===== src/rtl/dcache_miss_ctrl.sv =====
// dcache_miss_ctrl: per-access control FSM for a 2-way, 32-set write-back D-cache.
//
// Takes the tag-compare result and the LRU victim select. Drives the LRU update
// strobes, and runs the dirty-victim writeback and the line refill on a word-beat
// memory port.
//
// Ports:
//   clk_i, rst_i              clock, synchronous active-high reset
//   req_*_i, busy_o,
//   resp_done_o               CPU-side request and completion
//   hit*/tag*/dirty*_i        tag-array compare results for the set at lru_index_o
//   way_sel_i                 LRU victim select
//   lru_*_o                   LRU index, hit way and update/change strobes
//   mem_*                     word-beat memory interface
//   beat_o, fill_we_o,
//   tag_we_o, dirty_set_o,
//   acc_way_o                 data/tag array write controls
//
// Optional build macro DCACHE_PERF_CNT_EN adds hit_cnt_o / miss_cnt_o counters.
module dcache_miss_ctrl #(
  parameter int unsigned LINE_WORDS = 4,
  parameter int unsigned INDEX_W    = 5,
  parameter int unsigned OFFSET_W   = 4,
  parameter int unsigned TAG_W      = 23,
  localparam int unsigned BeatW     = $clog2(LINE_WORDS)
) (
  input  logic               clk_i,
  input  logic               rst_i,
  input  logic               req_valid_i,
  input  logic               req_we_i,
  input  logic [31:0]        req_addr_i,
  output logic               busy_o,
  output logic               resp_done_o,
  input  logic               hit1_i,
  input  logic               hit2_i,
  input  logic [TAG_W-1:0]   tag1_i,
  input  logic [TAG_W-1:0]   tag2_i,
  input  logic               dirty1_i,
  input  logic               dirty2_i,
  input  logic               way_sel_i,
  output logic [INDEX_W-1:0] lru_index_o,
  output logic               lru_hit1_o,
  output logic               lru_hit2_o,
  output logic               lru_update_o,
  output logic               lru_change_o,
  output logic               mem_req_o,
  output logic               mem_we_o,
  output logic [31:0]        mem_addr_o,
  input  logic               mem_ack_i,
  output logic [BeatW-1:0]   beat_o,
  output logic               fill_we_o,
  output logic               tag_we_o,
  output logic               dirty_set_o,
  output logic               acc_way_o
`ifdef DCACHE_PERF_CNT_EN
  ,
  output logic [31:0]        hit_cnt_o,
  output logic [31:0]        miss_cnt_o
`endif
);

  typedef enum logic [2:0] {StIdle, StLookup, StWb, StRefill, StDone} state_e;

  state_e             state_q, state_d;
  logic [BeatW-1:0]   beat_q, beat_d;
  logic               victim_q, victim_d;
  logic [TAG_W-1:0]   req_tag_q;
  logic [INDEX_W-1:0] req_idx_q;
  logic               req_we_q;

  logic any_hit;
  logic last_beat;
  logic last_fill;

  assign any_hit   = hit1_i | hit2_i;
  assign last_beat = (beat_q == BeatW'(LINE_WORDS - 1));
  assign last_fill = (state_q == StRefill) && mem_ack_i && last_beat;

  always_ff @(posedge clk_i) begin
    if (rst_i) begin
      state_q   <= StIdle;
      beat_q    <= '0;
      victim_q  <= 1'b0;
      req_tag_q <= '0;
      req_idx_q <= '0;
      req_we_q  <= 1'b0;
    end else begin
      state_q  <= state_d;
      beat_q   <= beat_d;
      victim_q <= victim_d;
      if (state_q == StIdle && req_valid_i) begin
        req_tag_q <= req_addr_i[31 -: TAG_W];
        req_idx_q <= req_addr_i[OFFSET_W +: INDEX_W];
        req_we_q  <= req_we_i;
      end
    end
  end

  always_comb begin
    state_d      = state_q;
    beat_d       = beat_q;
    victim_d     = victim_q;
    busy_o       = (state_q != StIdle);
    resp_done_o  = 1'b0;
    lru_index_o  = req_idx_q;
    lru_hit1_o   = 1'b0;
    lru_hit2_o   = 1'b0;
    lru_update_o = 1'b0;
    lru_change_o = 1'b0;
    mem_req_o    = 1'b0;
    mem_we_o     = 1'b0;
    mem_addr_o   = '0;
    beat_o       = beat_q;
    fill_we_o    = 1'b0;
    tag_we_o     = 1'b0;
    dirty_set_o  = 1'b0;
    acc_way_o    = 1'b0;

    unique case (state_q)
      StIdle: begin
        if (req_valid_i) state_d = StLookup;
      end
      StLookup: begin
        if (any_hit) begin
          // Both ways matching means corrupt tags; resolve to way 0.
          lru_update_o = 1'b1;
          lru_hit1_o   = hit1_i;
          lru_hit2_o   = hit2_i & ~hit1_i;
          acc_way_o    = ~hit1_i;
          dirty_set_o  = req_we_q;
          state_d      = StDone;
        end else begin
          victim_d = way_sel_i;
          beat_d   = '0;
          state_d  = (way_sel_i ? dirty2_i : dirty1_i) ? StWb : StRefill;
        end
      end
      StWb: begin
        mem_req_o  = 1'b1;
        mem_we_o   = 1'b1;
        acc_way_o  = victim_q;
        mem_addr_o = {(victim_q ? tag2_i : tag1_i), req_idx_q, beat_q, 2'b00};
        if (mem_ack_i) begin
          beat_d = beat_q + BeatW'(1);
          if (last_beat) begin
            beat_d  = '0;
            state_d = StRefill;
          end
        end
      end
      StRefill: begin
        mem_req_o  = 1'b1;
        acc_way_o  = victim_q;
        mem_addr_o = {req_tag_q, req_idx_q, beat_q, 2'b00};
        if (mem_ack_i) begin
          fill_we_o = 1'b1;
          beat_d    = beat_q + BeatW'(1);
          if (last_beat) begin
            // Install the line; the repeated lookup then hits and ages the LRU.
            tag_we_o     = 1'b1;
            lru_change_o = 1'b1;
            beat_d       = '0;
            state_d      = StLookup;
          end
        end
      end
      StDone: begin
        resp_done_o = 1'b1;
        state_d     = StIdle;
      end
      default: state_d = StIdle;
    endcase
  end

`ifdef DCACHE_PERF_CNT_EN
  // The lookup right after a refill always hits; it is the tail of a miss.
  logic        refill_q;
  logic [31:0] hit_cnt_q, miss_cnt_q;

  always_ff @(posedge clk_i) begin
    if (rst_i) begin
      refill_q   <= 1'b0;
      hit_cnt_q  <= '0;
      miss_cnt_q <= '0;
    end else begin
      refill_q <= last_fill;
      if (state_q == StLookup) begin
        if (any_hit && !refill_q) hit_cnt_q <= hit_cnt_q + 32'd1;
        if (!any_hit) miss_cnt_q <= miss_cnt_q + 32'd1;
      end
    end
  end

  assign hit_cnt_o  = hit_cnt_q;
  assign miss_cnt_o = miss_cnt_q;
`else
  // Counters are not built; last_fill only feeds them.
  logic unused_last_fill;
  assign unused_last_fill = last_fill;
`endif

endmodule

===== config.mk =====
export PLATFORM = asap7
export DESIGN_NAME = dcache_miss_ctrl
export DESIGN_NICKNAME = d
export VERILOG_FILES = /design/src/rtl/dcache_miss_ctrl.sv
export SDC_FILE = /design/constraint.sdc
export NUM_CORES = 1
export LEC_CHECK = 0
export BUFFER_PORTS_ARGS = -buffer_cell BUFx2_ASAP7_75t_R
export CORE_UTILIZATION = 50
export CORNER = TC
export CTS_BUF_LIST = BUFx16f_ASAP7_75t_R
export DETAILED_ROUTE_END_ITERATION = 10
export HOLD_SLACK_MARGIN = 12.0
export PLACE_DENSITY = 0.87
export SLEW_MARGIN = 20
export SYNTH_ARGS = -nofsm -noshare
export SYNTH_HDL_FRONTEND = slang
export SYNTH_SLANG_ARGS = --single-unit

===== constraint.sdc =====
# times in ps, capacitances in fF
create_clock -name clk_i -period 670 [get_ports clk_i]
set_clock_uncertainty 20 [all_clocks]
set_input_delay 134 -clock clk_i [delete_from_list [all_inputs] [get_ports clk_i]]
set_output_delay 134 -clock clk_i [all_outputs]
set_load 2 [all_outputs]

===== asap7_excerpts/config.mk =====
# From asap7/config.mk (excerpt)
# The design's config.mk overrides what is set with ?=.
export DONT_USE_CELLS          = *x1p*_ASAP7* *xp*_ASAP7*
export DONT_USE_CELLS          += SDF* ICG*
export IO_PLACER_H             ?= M4
export IO_PLACER_V             ?= M5
export PLACE_DENSITY ?= 0.60
export MIN_ROUTING_LAYER       ?= M2
export MIN_CLK_ROUTING_LAYER   ?= M4
export MAX_ROUTING_LAYER       ?= M7

===== asap7_excerpts/tech.lef =====
# From asap7/lef/asap7_tech_1x_201209.lef (excerpt)
LAYER M2
  TYPE ROUTING ;
  DIRECTION HORIZONTAL ;
  WIDTH 0.018 ;
  PITCH 0.045 0.036 ;
END M2
LAYER M3
  TYPE ROUTING ;
  DIRECTION VERTICAL ;
  PITCH 0.036 ;
  WIDTH 0.018 ;
END M3
LAYER M4
  TYPE ROUTING ;
  DIRECTION HORIZONTAL ;
  PITCH 0.048 ;
  WIDTH 0.024 ;
END M4
LAYER M5
  TYPE ROUTING ;
  DIRECTION VERTICAL ;
  PITCH 0.048 ;
  WIDTH 0.024 ;
END M5
LAYER M6
  TYPE ROUTING ;
  DIRECTION HORIZONTAL ;
  PITCH 0.064 ;
  WIDTH 0.032 ;
END M6
LAYER M7
  TYPE ROUTING ;
  DIRECTION VERTICAL ;
  PITCH 0.064 ;
  WIDTH 0.032 ;
  TYPE ROUTING ;
  DIRECTION VERTICAL ;
END M7
# From asap7/lef/asap7sc7p5t_28_R_1x_220121a.lef (excerpt)
SITE asap7sc7p5t
  CLASS CORE ;
  SIZE 0.054 BY 0.270 ;
END asap7sc7p5t

===== asap7_excerpts/setRC.tcl =====
# From asap7/setRC.tcl (excerpt)
# Resistance in kohm and capacitance in fF, per um of wire. Final timing uses extracted values instead.
set_layer_rc -layer M2 -resistance 4.62311E-02 -capacitance 1.84542E-01
set_layer_rc -layer M3 -resistance 3.63251E-02 -capacitance 1.53955E-01
set_layer_rc -layer M4 -resistance 2.03083E-02 -capacitance 1.89434E-01
set_layer_rc -layer M5 -resistance 1.93005E-02 -capacitance 1.71593E-01
set_layer_rc -layer M6 -resistance 1.18619E-02 -capacitance 1.76146E-01
set_layer_rc -layer M7 -resistance 1.25311E-02 -capacitance 1.47030E-01
set_wire_rc -signal -resistance 3.23151E-02 -capacitance 1.73323E-01
set_wire_rc -clock -resistance 5.13971E-02 -capacitance 1.44549E-01

===== asap7_excerpts/cells.lib =====
/* An excerpt, not the whole library; the values are those that the flow read. Cells: for some kinds
   of gate, the type with the most instances after synthesis of the first run. Some cells of the
   worst setup path after layout of the first run are included. Some of that path's arcs have their
   delay table, with only the index points near the path's slews and loads. Further tables are
   examples, with their first few index points only. All files have the units and conditions of the
   first. Other cells, attributes and tables are omitted. */
/* asap7/lib/NLDM/asap7sc7p5t_AO_RVT_TT_nldm_211120.lib.gz */
library (asap7sc7p5t_AO_RVT_TT_nldm_211120) {
  delay_model : table_lookup;
  capacitive_load_unit (1,ff);
  leakage_power_unit : "1pW";
  time_unit : "1ps";
  voltage_unit : "1V";
  input_threshold_pct_fall : 50;
  input_threshold_pct_rise : 50;
  nom_temperature : 25;
  nom_voltage : 0.7;
  output_threshold_pct_fall : 50;
  output_threshold_pct_rise : 50;
  slew_lower_threshold_pct_fall : 10;
  slew_lower_threshold_pct_rise : 10;
  slew_upper_threshold_pct_fall : 90;
  slew_upper_threshold_pct_rise : 90;
  operating_conditions (PVT_0P7V_25C) {
    process : 1;
    temperature : 25;
    voltage : 0.7;
  }
  lu_table_template (delay_template_7x7_x1) {
    variable_1 : input_net_transition;
    variable_2 : total_output_net_capacitance;
  }
  cell (AO21x1_ASAP7_75t_R) {
    area : 0.08748;
    leakage_power () {
      value : 121.333;
    }
    pin (Y) {
      direction : output;
      function : "(A1 * A2) + (B)";
      timing () {
        related_pin : "A1";
        timing_sense : positive_unate;
        timing_type : combinational;
        cell_fall (delay_template_7x7_x1) {
          index_1 ("160, 320");
          index_2 ("0.72, 1.44");
          values ( \
            "47.9508, 51.4268", \
            "62.997, 66.9094" \
          );
        }
      }
    }
    pin (A1) {
      direction : input;
      capacitance : 0.556025;
    }
    pin (A2) {
      direction : input;
      capacitance : 0.57002;
    }
    pin (B) {
      direction : input;
      capacitance : 0.570737;
    }
  }
}
/* asap7/lib/NLDM/asap7sc7p5t_INVBUF_RVT_TT_nldm_220122.lib.gz */
library (asap7sc7p5t_INVBUF_RVT_TT_nldm_211120) {
  lu_table_template (delay_template_7x7_x1) {
    variable_1 : input_net_transition;
    variable_2 : total_output_net_capacitance;
  }
  cell (BUFx2_ASAP7_75t_R) {
    area : 0.0729;
    pin (Y) {
      direction : output;
      function : "A";
      timing () {
        related_pin : "A";
        timing_sense : positive_unate;
        timing_type : combinational;
        cell_fall (delay_template_7x7_x1) {
          index_1 ("10, 20");
          index_2 ("1.44, 2.88");
          values ( \
            "20.1543, 23.2247", \
            "23.8343, 26.8191" \
          );
        }
      }
    }
    pin (A) {
      direction : input;
      capacitance : 0.534279;
    }
  }
  cell (INVx1_ASAP7_75t_R) {
    area : 0.04374;
    pin (Y) {
      direction : output;
      function : "!A";
      timing () {
        related_pin : "A";
        timing_sense : negative_unate;
        timing_type : combinational;
        cell_fall (delay_template_7x7_x1) {
          index_1 ("80, 160, 320");
          index_2 ("11.52, 23.04");
          values ( \
            "68.0362, 105.158", \
            "92.1292, 134.491", \
            "124.678, 182.428" \
          );
        }
      }
    }
    pin (A) {
      direction : input;
      capacitance : 0.619928;
    }
  }
}
/* asap7/lib/NLDM/asap7sc7p5t_OA_RVT_TT_nldm_211120.lib.gz */
library (asap7sc7p5t_OA_RVT_TT_nldm_211120) {
  lu_table_template (delay_template_7x7_x1) {
    variable_1 : input_net_transition;
    variable_2 : total_output_net_capacitance;
  }
  power_lut_template (power_template_7x7_x1) {
    variable_1 : input_transition_time;
    variable_2 : total_output_net_capacitance;
  }
  cell (OA211x2_ASAP7_75t_R) {
    area : 0.11664;
    leakage_power () {
      value : 158.446;
    }
    pin (Y) {
      direction : output;
      function : "(A1 * B * C) + (A2 * B * C)";
      timing () {
        related_pin : "A2";
        timing_sense : positive_unate;
        timing_type : combinational;
        cell_fall (delay_template_7x7_x1) {
          index_1 ("10, 20, 40");
          index_2 ("1.44, 2.88");
          values ( \
            "32.887, 36.8456", \
            "35.7935, 39.7477", \
            "42.454, 46.3592" \
          );
        }
      }
      internal_power () {
        related_pin : "C";
        when : "(!A1 * A2 * B)";
        rise_power (power_template_7x7_x1) {
          index_1 ("5, 10, 20");
          index_2 ("1.44, 2.88");
          values ( \
            "0.182451, 0.188444", \
            "0.18054, 0.186668", \
            "0.179179, 0.184837" \
          );
        }
      }
    }
    pin (A1) {
      direction : input;
      capacitance : 0.488092;
    }
    pin (A2) {
      direction : input;
      capacitance : 0.516908;
    }
    pin (B) {
      direction : input;
      capacitance : 0.393812;
    }
    pin (C) {
      direction : input;
      capacitance : 0.404454;
    }
  }
}
/* asap7/lib/NLDM/asap7sc7p5t_SEQ_RVT_TT_nldm_220123.lib */
library (asap7sc7p5t_SEQ_RVT_TT_nldm_220123) {
  lu_table_template (delay_template_7x7) {
    variable_1 : input_net_transition;
    variable_2 : total_output_net_capacitance;
  }
  power_lut_template (passive_power_template_7x1) {
    variable_1 : input_transition_time;
  }
  cell (DFFHQNx1_ASAP7_75t_R) {
    area : 0.2916;
    leakage_power () {
      value : 229.737;
    }
    pin (QN) {
      direction : output;
      function : "IQN";
      timing () {
        related_pin : "CLK";
        timing_sense : non_unate;
        timing_type : rising_edge;
        cell_rise (delay_template_7x7) {
          index_1 ("5, 10");
          index_2 ("5.76, 11.52, 23.04, 46.08");
          values ( \
            "73.0025, 96.6372, 142.289, 233.065", \
            "74.7336, 98.3684, 144.016, 234.801" \
          );
        }
      }
    }
    pin (CLK) {
      direction : input;
      capacitance : 0.474736;
      internal_power () {
        when : "(!D * !QN)";
        fall_power (passive_power_template_7x1) {
          index_1 ("5, 10, 20");
          values ( \
            "0.573837, 0.570405, 0.564506" \
          );
        }
      }
    }
    pin (D) {
      direction : input;
      capacitance : 0.558822;
    }
    ff (IQN,IQNN) {
      clocked_on : "CLK";
      next_state : "!D";
    }
  }
}
/* asap7/lib/NLDM/asap7sc7p5t_SIMPLE_RVT_TT_nldm_211120.lib.gz */
library (asap7sc7p5t_SIMPLE_RVT_TT_nldm_211120) {
  cell (NAND2x1_ASAP7_75t_R) {
    area : 0.08748;
    leakage_power () {
      value : 91.2355;
    }
    pin (Y) {
      direction : output;
      function : "(!A) + (!B)";
    }
    pin (A) {
      direction : input;
      capacitance : 0.990183;
    }
    pin (B) {
      direction : input;
      capacitance : 0.990331;
    }
  }
}

# Yosys cells after proc, flatten, opt, wreduce, memory -nomap -nowiden

Cells that the tools add are included.

Flip-flop bits (word level): 35
Input port bits: 88
Output and inout bits: 51
Word-level logic and storage cells: 64

$add $sub $neg: 1
Eq/ne operators: 12
Multiplexer cells: 33
Bitwise operators: 4
Reductions and logical operators: 8

Operators by type and width:

| cell                | count |
|---|---|
| $pmux 32 s2         | 1 |
| $mux 23             | 1 |
| $mux 1              | 19 |
| $mux 3              | 6 |
| $ne 2x2->1 const B  | 6 |
| $pmux 3 s4          | 1 |
| $eq 3x2->1 const B  | 2 |
| $mux 2              | 3 |
| $reduce_and 5->1    | 1 |
| $pmux 2 s2          | 1 |
| $eq 3x1->1 const B  | 1 |
| $eq 3x3->1 const B  | 1 |
| $logic_not 3->1     | 1 |
| $reduce_and 3->1    | 1 |
| $reduce_bool 3->1   | 1 |
| $add 2x1->2 const B | 1 |
| $eq 2x2->1 const B  | 1 |
| $ne 2x1->1 const B  | 1 |
| $not 1->1           | 2 |
| $pmux 1 s2          | 1 |
| $reduce_and 2->1    | 1 |
| $reduce_bool 2->1   | 1 |
| $reduce_or 2->1     | 1 |
| $and 1x1->1         | 1 |
| other kinds (2)     | 2 |

# Logic depth before layout (Yosys ltp)

Gate-level depths: netlist of the first run.

Depth after elaboration: 4
Gate-level depth with buffers: 5

# Least setup slack after synthesis of the first run

OpenSTA, ideal clock, no wires.

Path kind: input-to-output
From: input port mem_ack_i
To: output port tag_we_o
Arrival: 242.3 ps
Required time: 516.0 ps
Setup slack: 273.7 ps
Cell stages on the path: 5
Path buffers: 1
Cells stage by stage: INVx1 OR3x1 NOR2x1 AND2x2 BUFx2

Word-level cells in the longest chain between the ends: 2

Ends and longest elaborated chain:

| item                 | RTL line | text |
|---|---|---|
| from (decl)          | 49       | `input logic mem_ack_i,` |
| $mux 1 (2 in series) | --       |  |
| to (decl)            | 52       | `output logic tag_we_o,` |

Every way passes these cells.

# Worst setup path in the final report of the first run

From: register victim_q
To: output port mem_addr_o[25]

Word-level cells in the longest chain between the ends: 2

Ends and longest elaborated chain:

| item                   | RTL line | text |
|---|---|---|
| from (decl)            | 66       | `logic victim_q, victim_d;` |
| from (signal assigned) | 90       | `victim_q <= victim_d;` |
| $mux 23                | 142      | `mem_addr_o = {(victim_q ? tag2_i : tag1_i), req_idx_q, beat_q, 2'b00};` |
| $pmux 32 s2            | 119      | `unique case (state_q)` |
| to (decl)              | 48       | `output logic [31:0] mem_addr_o,` |

Every way passes these cells.

# Cells and area after synthesis of the first run, for the excerpt's cell types

Cells by type:

| library cell                  | count | total area (um^2) |
|---|---|---|
| OA211x2                       | 57    | 6.648 |
| NAND2x1                       | 50    | 4.374 |
| DFFHQNx1                      | 35    | 10.206 |
| AO21x1                        | 31    | 2.712 |
| BUFx2                         | 18    | 1.312 |
| INVx1                         | 17    | 0.744 |
| types not in the excerpt (16) | 66    | 6.342 |
| total                         | 274   | 32.338 |

# Slew, load and delay along the final worst setup path of the first run

Extracted parasitics: loads include the wires, and delays are computed at the effective capacitance, not at the whole load.

Path kind: reg-to-output
Launch clock arrival: 39.7 ps

Arcs:

| library cell | pins    | edge in and out | input wire delay (ps) | input transition (ps) | fanout | load capacitance (fF) | arc delay (ps) | output arrival (ps) |
|---|---|---|---|---|---|---|---|---|
| DFFHQNx1     | CLK->QN | rise->rise      | 0.0                   | 10.0                  | 24     | 16.19                 | 115.0          | 154.7 |
| INVx1        | A->Y    | rise->fall      | 1.3                   | 157.3                 | 25     | 17.90                 | 109.5          | 265.4 |
| AO21x1       | A1->Y   | fall->fall      | 10.7                  | 163.4                 | 1      | 0.67                  | 48.0           | 324.1 |
| OA211x2      | A2->Y   | fall->fall      | 0.1                   | 13.2                  | 1      | 0.63                  | 31.6           | 355.8 |
| BUFx2        | A->Y    | fall->fall      | 0.0                   | 15.3                  | 1      | 2.20                  | 23.6           | 379.4 |

Arrival: 379.6 ps
Required time: 516.0 ps
Setup slack: 136.4 ps

==> results of run 1 <==
-- worst max-delay path by stage --
stage	startpoint	endpoint
floorplan	mem_ack_i	tag_we_o
global route	victim_q	mem_addr_o[21]
finish	victim_q	mem_addr_o[25]
detailed placement	victim_q	mem_addr_o[21]
CTS	victim_q	mem_addr_o[21]
global placement	victim_q	mem_addr_o[28]
-- cell type report --
type / instances / area [µm²]
multi-input combinational: 196 / 19.2
clock buffer: 5 / 1.60
timing repair buffer: 133 / 9.71
sequential: 35 / 10.2
inverter: 18 / 0.860
clock inverter: 2 / 0.117
tie: 2 / 0.0875
fill: 363 / 19.1
tap: 58 / 1.69
-- placed cells by master, fill, tap and decap left out --
cell,instances
TIELOx1,2
AO21x1,31
AOI221x1,1
DFFHQNx1,35
INVx5,1
NOR2x1,6
INVx1,16
INVx2,3
AND2x2,28
NAND2x2,1
AND3x4,1
NAND2x1,50
OA211x2,57
BUFx2,132
OA21x2,4
OR5x1,1
OR3x1,1
OR2x2,1
AND3x1,12
BUFx16f,5
OR4x1,1
AOI21x1,1
BUFx3,1
-- state kept, by name, indices dropped and copies added (netlist names) --
name	flops
beat_o	2
lru_index_o	5
req_tag_q	23
req_we_q	1
state_q	3
victim_q	1
-- worst max-delay path, delay by kind of cell, from the launching register on --
family                 cells  cell delay [ps]
AO/OA/AOI/OAI              2               80
buffers and inverters      2              133
flip-flops                 1              115
-- metrics by stage --
stage / utilization / power (W) / hold WS, ps
finish: 0.695 / 0.000230 / 49.7
global route: 0.695 / 0.000237 / 51.2
CTS: 0.695 / 0.000230 / 49.5
detailed placement: 0.668 / 0.000154 / 47.9
global placement: 0.668 / 0.000153 / 47.3
floorplan: - / 0.000139 / 43.9
-- power by group through the flow --
stage	logic, W	clock network, W	registers, W
finish	0.0000697	0.0000773	0.0000833
global route	0.0000731	0.0000797	0.0000837
CTS	0.0000696	0.0000776	0.0000833
detailed placement	0.0000693	0	0.0000845
global placement	0.0000688	0	0.0000843
floorplan	0.0000564	0	0.0000826
-- cell families (layout without fill, tap and decap cells) --
kind of cell,after synthesis,in the layout
flip-flops,35,35
other,1,2
AO/OA/AOI/OAI,94,94
AND/OR/NAND/NOR,102,102
buffers and inverters,42,158
-- Yosys cell counts (all sizes together) --
master and count:
DFFHQN 35, TIELO 1, AOI21 1, OA211 57, AND2 28, OA21 4
INV 18, NAND2 51, OR5 1, OR4 1, NOR2 6, OR3 1
OR2 1, AO21 31, BUF 24, AOI221 1, AND3 13
-- routing by layer --
| metal | wire length [µm] | global-route usage | up-vias |
|---|---|---|---|
| M1 | - | - | 1181 |
| M2 | 279 | 0.193 | 1499 |
| M3 | 348 | 0.179 | 228 |
| M4 | 112 | 0.0518 | 82 |
| M5 | 74 | 0.0540 | 0 |
| M6 | 0 | 0 | 0 |
| M7 | 0 | 0 | - |
==> run summary, run 1 <==
The die extent in x was 10.0 µm; the post-synthesis to final-layout area growth was 34.5%. Post-synthesis register bit count: 35. Across the VDD grid, the largest voltage drop is 2.32 mV. The signal on the critical path passes through INVx1 > AO21x1 > OA211x2 > BUFx2. The transition time at the pin with the least slew margin came out at 232 ps. Type of the most critical hold path: register to register.

Worst hold path startpoint: beat_o[1]. The largest total area in the synthesized netlist belongs to DFFHQNx1. Before CTS, the worst setup slack after placement is 180 ps. The final layout contains routed wiring with a total length of 814 µm.

The number of diodes is 0, and the share of post-route cells with drive strength above 1 is 0.598. The net count of the finished layout is 479. For the iteration-0 DRC count of the detailed router, the log shows 55. The count of cells along the worst hold path is 1, and the number of clock sinks is 35. The setup check on the worst reg-to-reg path leaves a slack of 315 ps. The worst-path maximum fanout was 25; the count of yosys warnings during synthesis was 1.

For the switching power, the log shows 0.0000666 W. For this run, the top clock speed supported by timing is 1870 MHz. The arrival time reported for the critical path endpoint came out at 380 ps. Number of pins exceeding their max-slew limit in the final report: 0. The finished layout holds 449 standard cells, fillers aside.

The run gives 0.303 as the combinational cell fraction of total power. The run finished with clean final reports. Once placement finished, the instance area stood at 41.8 µm². The number of iterations in the first detailed-routing pass was 3; the sequential cell fraction of total power was 0.362.

The xor/xnor cell area share of the yosys netlist was 0. The fraction of the mapped netlist area in adder cells is 0, and the depth of the worst register-to-register path is 3. After clock tree synthesis, the clock-pin slew on the worst setup and hold paths is 10 ps.

The detail route stage leaves a number of antenna-violating nets equal to 0. The critical path is of the register to output pin type. The basic-gate share of the synthesized area counting and, or, nand and nor cells works out to 0.283. For the count of distinct cell types in the synthesized netlist, the log shows 22.

The number of hold buffers added after CTS was 0. The run gives 1270 µm as the global-route wire length before repair. Using the TritonRoute via totals, the vias-per-cell ratio works out to 6.66. For the number of standard cells after synthesis, the log shows 274. On the worst path, the slowest cell contributes a delay of 115 ps. The floorplan step defined a die boundary enclosing 101 µm². The synthesized-area fraction occupied by ao, oa, aoi and oai cells is 0.312, and the total CTS buffers is 5. The final instance area was 43.5 µm²; the number of remaining DRC errors was 0. The core region is 62.6 µm². The reg-to-reg startpoint was state_q[2].

The top-level I/O count was 139. After clock tree synthesis, the setup repair step added 0 buffers. For the worst setup path, the data required time is 516 ps. The share of total power consumed by net switching was 0.289; the effective utilization at floorplan was 0.517. The total number of H-tree levels was 2.

After synthesis, the largest family of logic cells by area is compound AO/OA/AOI/OAI gates. The clock power share was 0.336. The accumulated negative setup slack is 0 ps, and the worst path setup slack after routing is 136 ps. The run gives 0 as the final setup violation count.

The worst setup path is launched from a register. The worst hold path terminates at beat_o[1]. The via count of the first global-routing pass is 2887, and the minimum clock period is 534 ps. The internal cell power was 0.000164 W; the pin count of the biggest net entering global routing was 54. The part of the Yosys area used for sequential elements is 0.316, and the post-CTS resize count is 0. The sum of overflow across all layers after global routing was 0; the leakage power total was 40.6 nW.

Summed over all nets, the half-perimeter wirelength after detailed placement is 626 µm. The run gives 0.0969 as the global-route usage over all layers. The final hold violation count was 0. The later pin in the worst-skew pair is clocked with a latency of 39 ps. The proportion of netlist area held by the largest area contributor works out to 0.316. Sorting the synthesized cells by area gives the leading types as DFFHQNx1, OA211x2, NAND2x1, AO21x1, AND2x2.

The destination of the worst register-to-register timing path is req_tag_q[13]. STA classifies the critical path endpoint as an output pin. TritonCTS built the clock tree.

The tools report the number of placement rows as 29. Slowest cell on the critical path: DFFHQNx1. The power per cell area was 5290 mW/mm²; the total standard cell area after synthesis was 32.3 µm². The remaining max-slew budget at the tightest pin came out at 0.276. The final route contains 2990 vias. The average cell area after synthesis is 0.118 µm², and the final RePlAce weighted congestion is 0.544. For the maximum number of buffers from clock root to sink, the log shows 2. After detailed routing, the average wire length per cell comes to 1.81 µm. Post-route clock period utilization: 0.796. Setup repair after global routing left no endpoint under its margin. Max-cap violations in this run came to 0. In this run the vertical extent of the chip is 10.0 µm. In this run the clock root is driven by a BUFx16f. The number of buffers added on ports is 132, and the number of placed instances with taps included is 442.
Power figures use the tool's default switching activity.
==> run 2, diff against run 1 <==
Settings changed: ABC_AREA set to 1, CORE_UTILIZATION 50 to 48, PLACE_DENSITY 0.87 to 0.83.
Clock period 670 ps to 532 ps, I/O delays scaled along.
==> run summary, run 2 <==
The flow ran to the end, and the final reports show no timing, DRC or antenna violations. The post-detailed-placement half-perimeter wirelength was 652 µm (+4.2%). The signal on the critical path passes through NAND2x2 > NOR2x1 > AO22x2 > BUFx2.

INVx1 is the most common cell in the netlist. The logs give 27 (+23%) for the count of distinct cell types in the synthesized netlist and 41.3 nW (+1.7%) for the leakage power total. The power per cell area is 10200 mW/mm² (+92%), and the post-synthesis to final-layout area growth is 33.0%. The post-CTS resize count was 0 (unchanged); the count of cells along the worst hold path was 2 (+1). After layout, the minimum clock period comes to 494 ps. The vertical die dimension works out to 10.5 µm (+4.2%). The register-to-register setup slack was 209 ps (-105 ps); the final RePlAce weighted congestion was 0.530 (-2.6%). The library cell used most frequently in the layout, excluding fill and tap cells, is BUFx2. TritonCTS built the clock tree. The via count of the first global-routing pass is 2880 (-0.24%), and the number of clock sinks is 35 (unchanged). The post-route clock period utilization was 0.928. The final hold violation count is 0 (unchanged), and the die extent in x is 10.5 µm (+4.2%). For the number of pins exceeding their max-slew limit in the final report, the log shows 0 (unchanged). The number of iterations in the first detailed-routing pass was 4 (+1); the wire length reported by the detailed router was 808 µm (-0.74%).

The tools report the placement-stage cell area as 43.5 µm² (+4.0%). The number of remaining DRC errors is 0 (unchanged), and the transition time at the pin with the least slew margin is 180 ps (-51.3 ps). The run gives 367 ps (-13 ps) as the arrival time reported for the critical path endpoint. The overall die area was 109 µm² (+8.5%).

The final instance area came out at 45.7 µm² (+5.1%). Setup repair after global routing left no endpoint under its margin. The biggest cell delay along the critical path works out to 96 ps (-19 ps).

The worst setup path is launched from a register. The count of yosys warnings during synthesis came out at 1 (unchanged). The number of nets in the layout is 493 (+2.9%), and the total number of H-tree levels is 2 (unchanged). Derived from the worst setup path, the maximum achievable clock frequency is 2030 MHz. The accumulated negative setup slack is 0 ps (unchanged). The pre-CTS setup slack came out at 79.7 ps (-99.9 ps). By count the netlist is led by INVx1, AOI21x1, DFFHQNx1. In this run the critical register-to-register path is captured at state_q[1]. Number of standard cells after synthesis: 286 (+4.4%). In this run the clock root is driven by a BUFx16f. The total of max-cap violations came out at 0 (unchanged). The top cell types in the final layout, fill and taps aside, are BUFx2, INVx1, AOI21x1, DFFHQNx1, OA21x2. The number of placement rows is 31 (+6.9%).

Endpoint of the worst hold-timing path: req_tag_q[5]. The average wire length per cell after detail routing is 1.73 µm (-4.6%), and the part of the Yosys area used for sequential elements is 0.297 (-0.0186). The depth of the worst register-to-register path is 4 (+1), and the buffer and inverter count on the worst path is 1 (-1).

The worst hold path startpoint was req_tag_q[5]. For the global-route wire length before repair, the log shows 1300 µm (+2.3%). The critical path is of the register to output pin type. Clock latency of the later-clocked register in the worst-skew pair: 39 ps (about the same). The iteration-0 DRC count of the detailed router is 55 (unchanged), and the core outline area is 70.5 µm² (+13%). Clock-pin transition on the worst setup and hold timing paths: 10 ps (about the same). The register ranked first by flip-flop count is req_tag_q.

The tools report the total CTS buffers as 5 (unchanged). The worst-path maximum fanout was 25 (unchanged). The type of destination of the critical path is an output pin. The number of flip-flops under the largest register name works out to 23 (unchanged). The number of diodes is 0 (unchanged). The required arrival time at the worst endpoint came out at 406 ps (-110 ps). The sum of overflow across all layers after global routing came out at 0 (unchanged). The slowest stage of the critical path is the NOR2x1 cell.

For the total of hold buffers inserted after clock tree synthesis, the log shows 0 (unchanged). The total standard cell area after synthesis was 34.4 µm² (+6.3%); the effective utilization at floorplan was 0.487 (-0.0294). For the maximum number of buffers from clock root to sink, the log shows 2 (unchanged). For the count of antenna-violating nets left after detailed routing, the log shows 0 (unchanged). For the top-level I/O count, the log shows 139 (unchanged). The remaining max-slew budget at the tightest pin is 0.436 (+0.160), and the per-cell via count in the routed design is 6.10 (-8.4%). Most area-hungry cell type in the Yosys netlist: DFFHQNx1.

After synthesis, the cell types taking the most area are DFFHQNx1, AOI21x1, OA21x2, AO22x2, AO21x1. The post-CTS repair timing setup buffer count was 0 (unchanged); the average cell area after synthesis was 0.120 µm² (+1.8%). The maximum ir drop on the vdd rail came out at 3.37 mV (+45%).

The number of buffers added on ports works out to 132 (unchanged). The via count of the routed design was 2850 (-4.7%); the utilization after layout was 0.648 (-0.0470). Family with the most delay on the worst path: simple AND/OR/NAND/NOR gates.

The post-synthesis register bit count works out to 35 (unchanged). The global-route usage over all layers was 0.0907 (-0.00619). The tools report the reg-to-reg startpoint as state_q[2]. The post-synthesis async set-or-reset flop share is 0 (unchanged). The type of the most critical hold path was register to register. The logs give 0 (unchanged) for the final setup violation count and 38.5 ps (-97.9 ps) for the worst path setup slack after routing. The proportion of netlist area held by the largest area contributor came out at 0.297 (-0.0186). The top flip-flop cell by instance count after synthesis was DFFHQNx1. The tools report the pin count of the biggest net entering global routing as 59 (+9.3%). Share of post-route cells with drive strength above 1: 0.553 (-0.0454).
-- run 2: worst max path at each step --
stage                from              to  slack [ps]  depth (start not counted)
5_1_grt        state_q[2]  mem_addr_o[19]          24                          4
3_5_place_dp   state_q[2]  mem_addr_o[21]          80                          4
3_3_place_gp   state_q[2]  mem_addr_o[21]          82                          4
6_report       state_q[2]  mem_addr_o[19]          38                          4
4_1_cts        state_q[2]  mem_addr_o[21]          38                          4
2_1_floorplan  state_q[1]        tag_we_o         193                          6
-- run 2: report_power, final --
| part | leakage [nW] | switching (W) | internal, W | total [W] |
|---|---|---|---|---|
| registers | 7.88 | 0.0000253 | 0.000122 | 0.000148 |
| clock network | 2.66 | 0.0000316 | 0.0000657 | 0.0000973 |
| logic | 30.7 | 0.000117 | 0.000103 | 0.000220 |
| total | 41.3 | 0.000174 | 0.000290 | 0.000464 |
-- run 2: final cells by class --
cell class	count	area, µm²
clock buffer	5	1.60
fill	423	24.8
multi-input combinational	184	19.7
timing repair buffer	136	10.3
tie	2	0.0875
clock inverter	2	0.117
inverter	41	1.84
sequential	35	10.2
tap	62	1.81
-- run 2: layer usage --
layer / GRT usage / routed length [µm]
M2: 0.172 / 274
M3: 0.177 / 370
M4: 0.0367 / 73
M5: 0.0600 / 90
M6: 0 / 0
M7: 0 / 0
-- run 2: worst min-delay path: cells and delay by family (launching register included) --
family	cells	cell delay [ps]
AO/OA/AOI/OAI	2	29
flip-flops	1	52
-- run 2: stage by stage --
| stage | hold WS, ps | power (W) | instances |
|---|---|---|---|
| 6_report | 48.8 | 0.000464 | 467 |
| 4_1_cts | 49.9 | 0.000460 | 465 |
| 3_5_place_dp | 49.7 | 0.000363 | 458 |
| 3_3_place_gp | 49.3 | 0.000360 | 458 |
| 5_1_grt | 51.0 | 0.000481 | 467 |
| 2_1_floorplan | 46.6 | 0.000330 | 287 |
-- run 2: kinds of logic (layout without fill, tap and decap cells) --
group           Yosys count  count (layout)  synth area share
compound gates          119             119             0.387
buf+inv                  66             184             0.128
simple gates             64              64             0.182
flops                    35              35             0.297
other cells               1               2           0.00127
xor+xnor                  1               1           0.00467
==> run 3, diff against run 2 <==
Settings changed: BUFFER_PORTS_ARGS -buffer_cell BUFx2_ASAP7_75t_R to not set, CORE_UTILIZATION 48 to 55, DONT_BUFFER_PORTS set to 1, PLACE_DENSITY 0.83 to 0.73.
==> run summary, run 3 (synthesis gave the netlist of run 2 again) <==
The startpoint identified for the worst register-to-register timing path is state_q[2]. The share of post-route cells with drive strength above 1 came out at 0.338 (-0.215). The register ranked first by flip-flop count is req_tag_q.

The clock latency of the later-clocked register in the worst-skew pair is 39 ps (about the same), and the utilization after layout is 0.609 (-0.0394). Amount of wire on M4 after detailed routing: 90 µm (+23%). The logs give 33.8 µm² (-22%) for the placement-stage cell area and 544 µm (-17%) for the post-detailed-placement half-perimeter wirelength. The run gives 0 (unchanged) as the number of pins exceeding their max-slew limit in the final report. Leaving out fill and tap cells, the most frequent cells in the layout are INVx1, AOI21x1, DFFHQNx1, OA21x2, AO21x1. The post-route clock period utilization came out at 0.810 (-0.118). The remaining max-slew budget at the tightest pin was 0.439 (+0.00289); the via count of the routed design was 2349 (-18%).

The tools report the count of antenna-violating nets left after detailed routing as 0 (unchanged). Final hold violation count: 0 (unchanged). The tools report the number of placement rows as 28 (-9.7%). The per-cell via count in the routed design came out at 7.10 (+16%). The type of the worst setup path is register to output pin.

The arrival time reported for the critical path endpoint came out at 305 ps (-63 ps). The logs give 0 (unchanged) for the total of hold buffers inserted after clock tree synthesis and 4 (unchanged) for the number of iterations in the first detailed-routing pass. The number of diodes was 0 (unchanged); the vertical die dimension was 9.90 µm (-5.3%). The effective utilization at floorplan was 0.581 (+0.0932).

The run gives 362 (-27%) as the number of nets in the layout. The root buffer cell chosen for the clock tree is BUFx16f. STA classifies the critical path startpoint as a register. The post-CTS repair timing setup buffer count is 0 (unchanged), and the average wire length per cell after detail routing is 2.16 µm (+25%). The minimum clock period is 431 ps (-62.6 ps), and the M2 wire length is 256 µm (-6.6%).

The tools report the final setup violation count as 0 (unchanged). TritonCTS built the clock tree. The die extent in x is 9.90 µm (-5.3%), and the leakage power total is 30.2 nW (-27%). The worst hold path startpoint was rst_i.

The depth of the worst register-to-register path was 7 (+3); the pin count of the biggest net entering global routing was 59 (unchanged). The run gives 0.0897 (-0.00105) as the global-route usage over all layers. Leaving out fill and tap cells, the most frequent cell in the layout is INVx1. The total power after layout is 0.000429 W (-7.7%). Final RePlAce weighted congestion: 0.566 (+6.7%). Top-level I/O count: 139 (unchanged).

For the worst hold margin, the log shows 45.1 ps (-3.74 ps). The type of the most critical hold path was primary input to register. The worst-path maximum fanout is 25 (unchanged), and the wire length reported by the detailed router is 714 µm (-12%). The tools report the iteration-0 DRC count of the detailed router as 47 (-15%). The endpoint identified for the worst register-to-register timing path is req_tag_q[8]. The run finished with clean final reports. The clock-pin transition on the worst setup and hold timing paths was 10 ps (about the same); the via count of the first global-routing pass was 2376 (-18%). The run gives 0 (unchanged) as the post-CTS resize count.

Count of cells along the worst hold path: 1 (-1). The logs give 406 ps (about the same) for the required arrival time at the worst endpoint and 0 (unchanged) for the number of remaining DRC errors. For the sum of M3 wire segment lengths after detailed routing, the log shows 294 µm (-21%). STA classifies the critical path endpoint as an output pin. Setup repair after global routing left no endpoint under its margin.

The logs give 35 (unchanged) for the number of clock sinks and 0 (unchanged) for the total of max-cap violations. From synthesis to final layout, the design area changed by 4.88%. The number of buffers added on ports came out at 0 (-100%). For hold timing, the worst endpoint is victim_q.

The number of flip-flops under the largest register name is 23 (unchanged), and the transition time at the pin with the least slew margin is 179 ps (-0.926 ps). Global-route wire length before repair: 1110 µm (-14%). The run gives 36.0 µm² (-21%) as the final instance area. The run gives 3.09 mV (-8.4%) as the maximum ir drop on the vdd rail.

The maximum clock frequency is 2320 MHz (+15%), and the core outline area is 59.2 µm² (-16%). The power per cell area came out at 11900 mW/mm² (+17%). The logs give 2 (unchanged) for the maximum number of buffers from clock root to sink and 0 ps (unchanged) for the accumulated negative setup slack. The tools report the total CTS buffers as 5 (unchanged). The register-to-register setup slack was 209 ps (about the same); the total number of H-tree levels was 2 (unchanged).

The sum of overflow across all layers after global routing is 0 (unchanged). Overall die area: 98.1 µm² (-10%).
==> run 3: cell count changes in the layout (fill, tap and decap cells not counted) <==
| cell | delta |
|---|---|
| BUFx10 | -1 |
| INVx1 | +1 |
| BUFx3 | +1 |
| BUFx16f | -1 |
| BUFx12f | +2 |
| BUFx2 | -132 |
==> run 3: worst max-delay path by stage <==
stage / slack, ps / depth (start not counted) / endpoint / startpoint
detailed placement: 142 / 3 / mem_addr_o[26] / state_q[0]
floorplan: 193 / 6 / tag_we_o / state_q[1]
finish: 101 / 3 / mem_addr_o[26] / state_q[0]
global route: 88 / 3 / mem_addr_o[26] / state_q[0]
global placement: 145 / 3 / mem_addr_o[26] / state_q[0]
CTS: 99 / 3 / mem_addr_o[26] / state_q[0]
==> run 3: power by group <==
part	internal [W]	total (W)	switching [W]
registers	0.000122	0.000147	0.0000246
clock network	0.0000660	0.0000991	0.0000331
logic	0.0000764	0.000183	0.000107
==> run 3: routing by layer <==
metal	global-route usage	vias to the layer above	part of all wire
M1	-	915	-
M2	0.173	1182	0.36
M3	0.163	172	0.41
M4	0.0558	80	0.13
M5	0.0521	0	0.10
M6	0	0	0
M7	0	-	0
==> run 3: worst max-delay path, stage by stage (launching register included) <==
cell      delay [ps]
DFFHQNx1          85
INVx1             30
NOR2x1            89
AO22x1            58
==> run 3: area by class of cell <==
class                   count  area, µm²
multi-input cells         184       19.7
clock inverters             3      0.160
tie cells                   2     0.0875
inverters                  41       1.84
clock buffers               5       1.60
repair buffers              5      0.787
well taps                  56       1.63
fillers                   348       23.2
flip-flops and latches     35       10.2
==> run 3: per-stage QoR <==
stage | setup slack (ps) | instances
2_1_floorplan | 193 | 287
3_3_place_gp | 145 | 321
3_5_place_dp | 142 | 321
4_1_cts | 99.0 | 329
5_1_grt | 88.3 | 331
6_report | 101 | 331
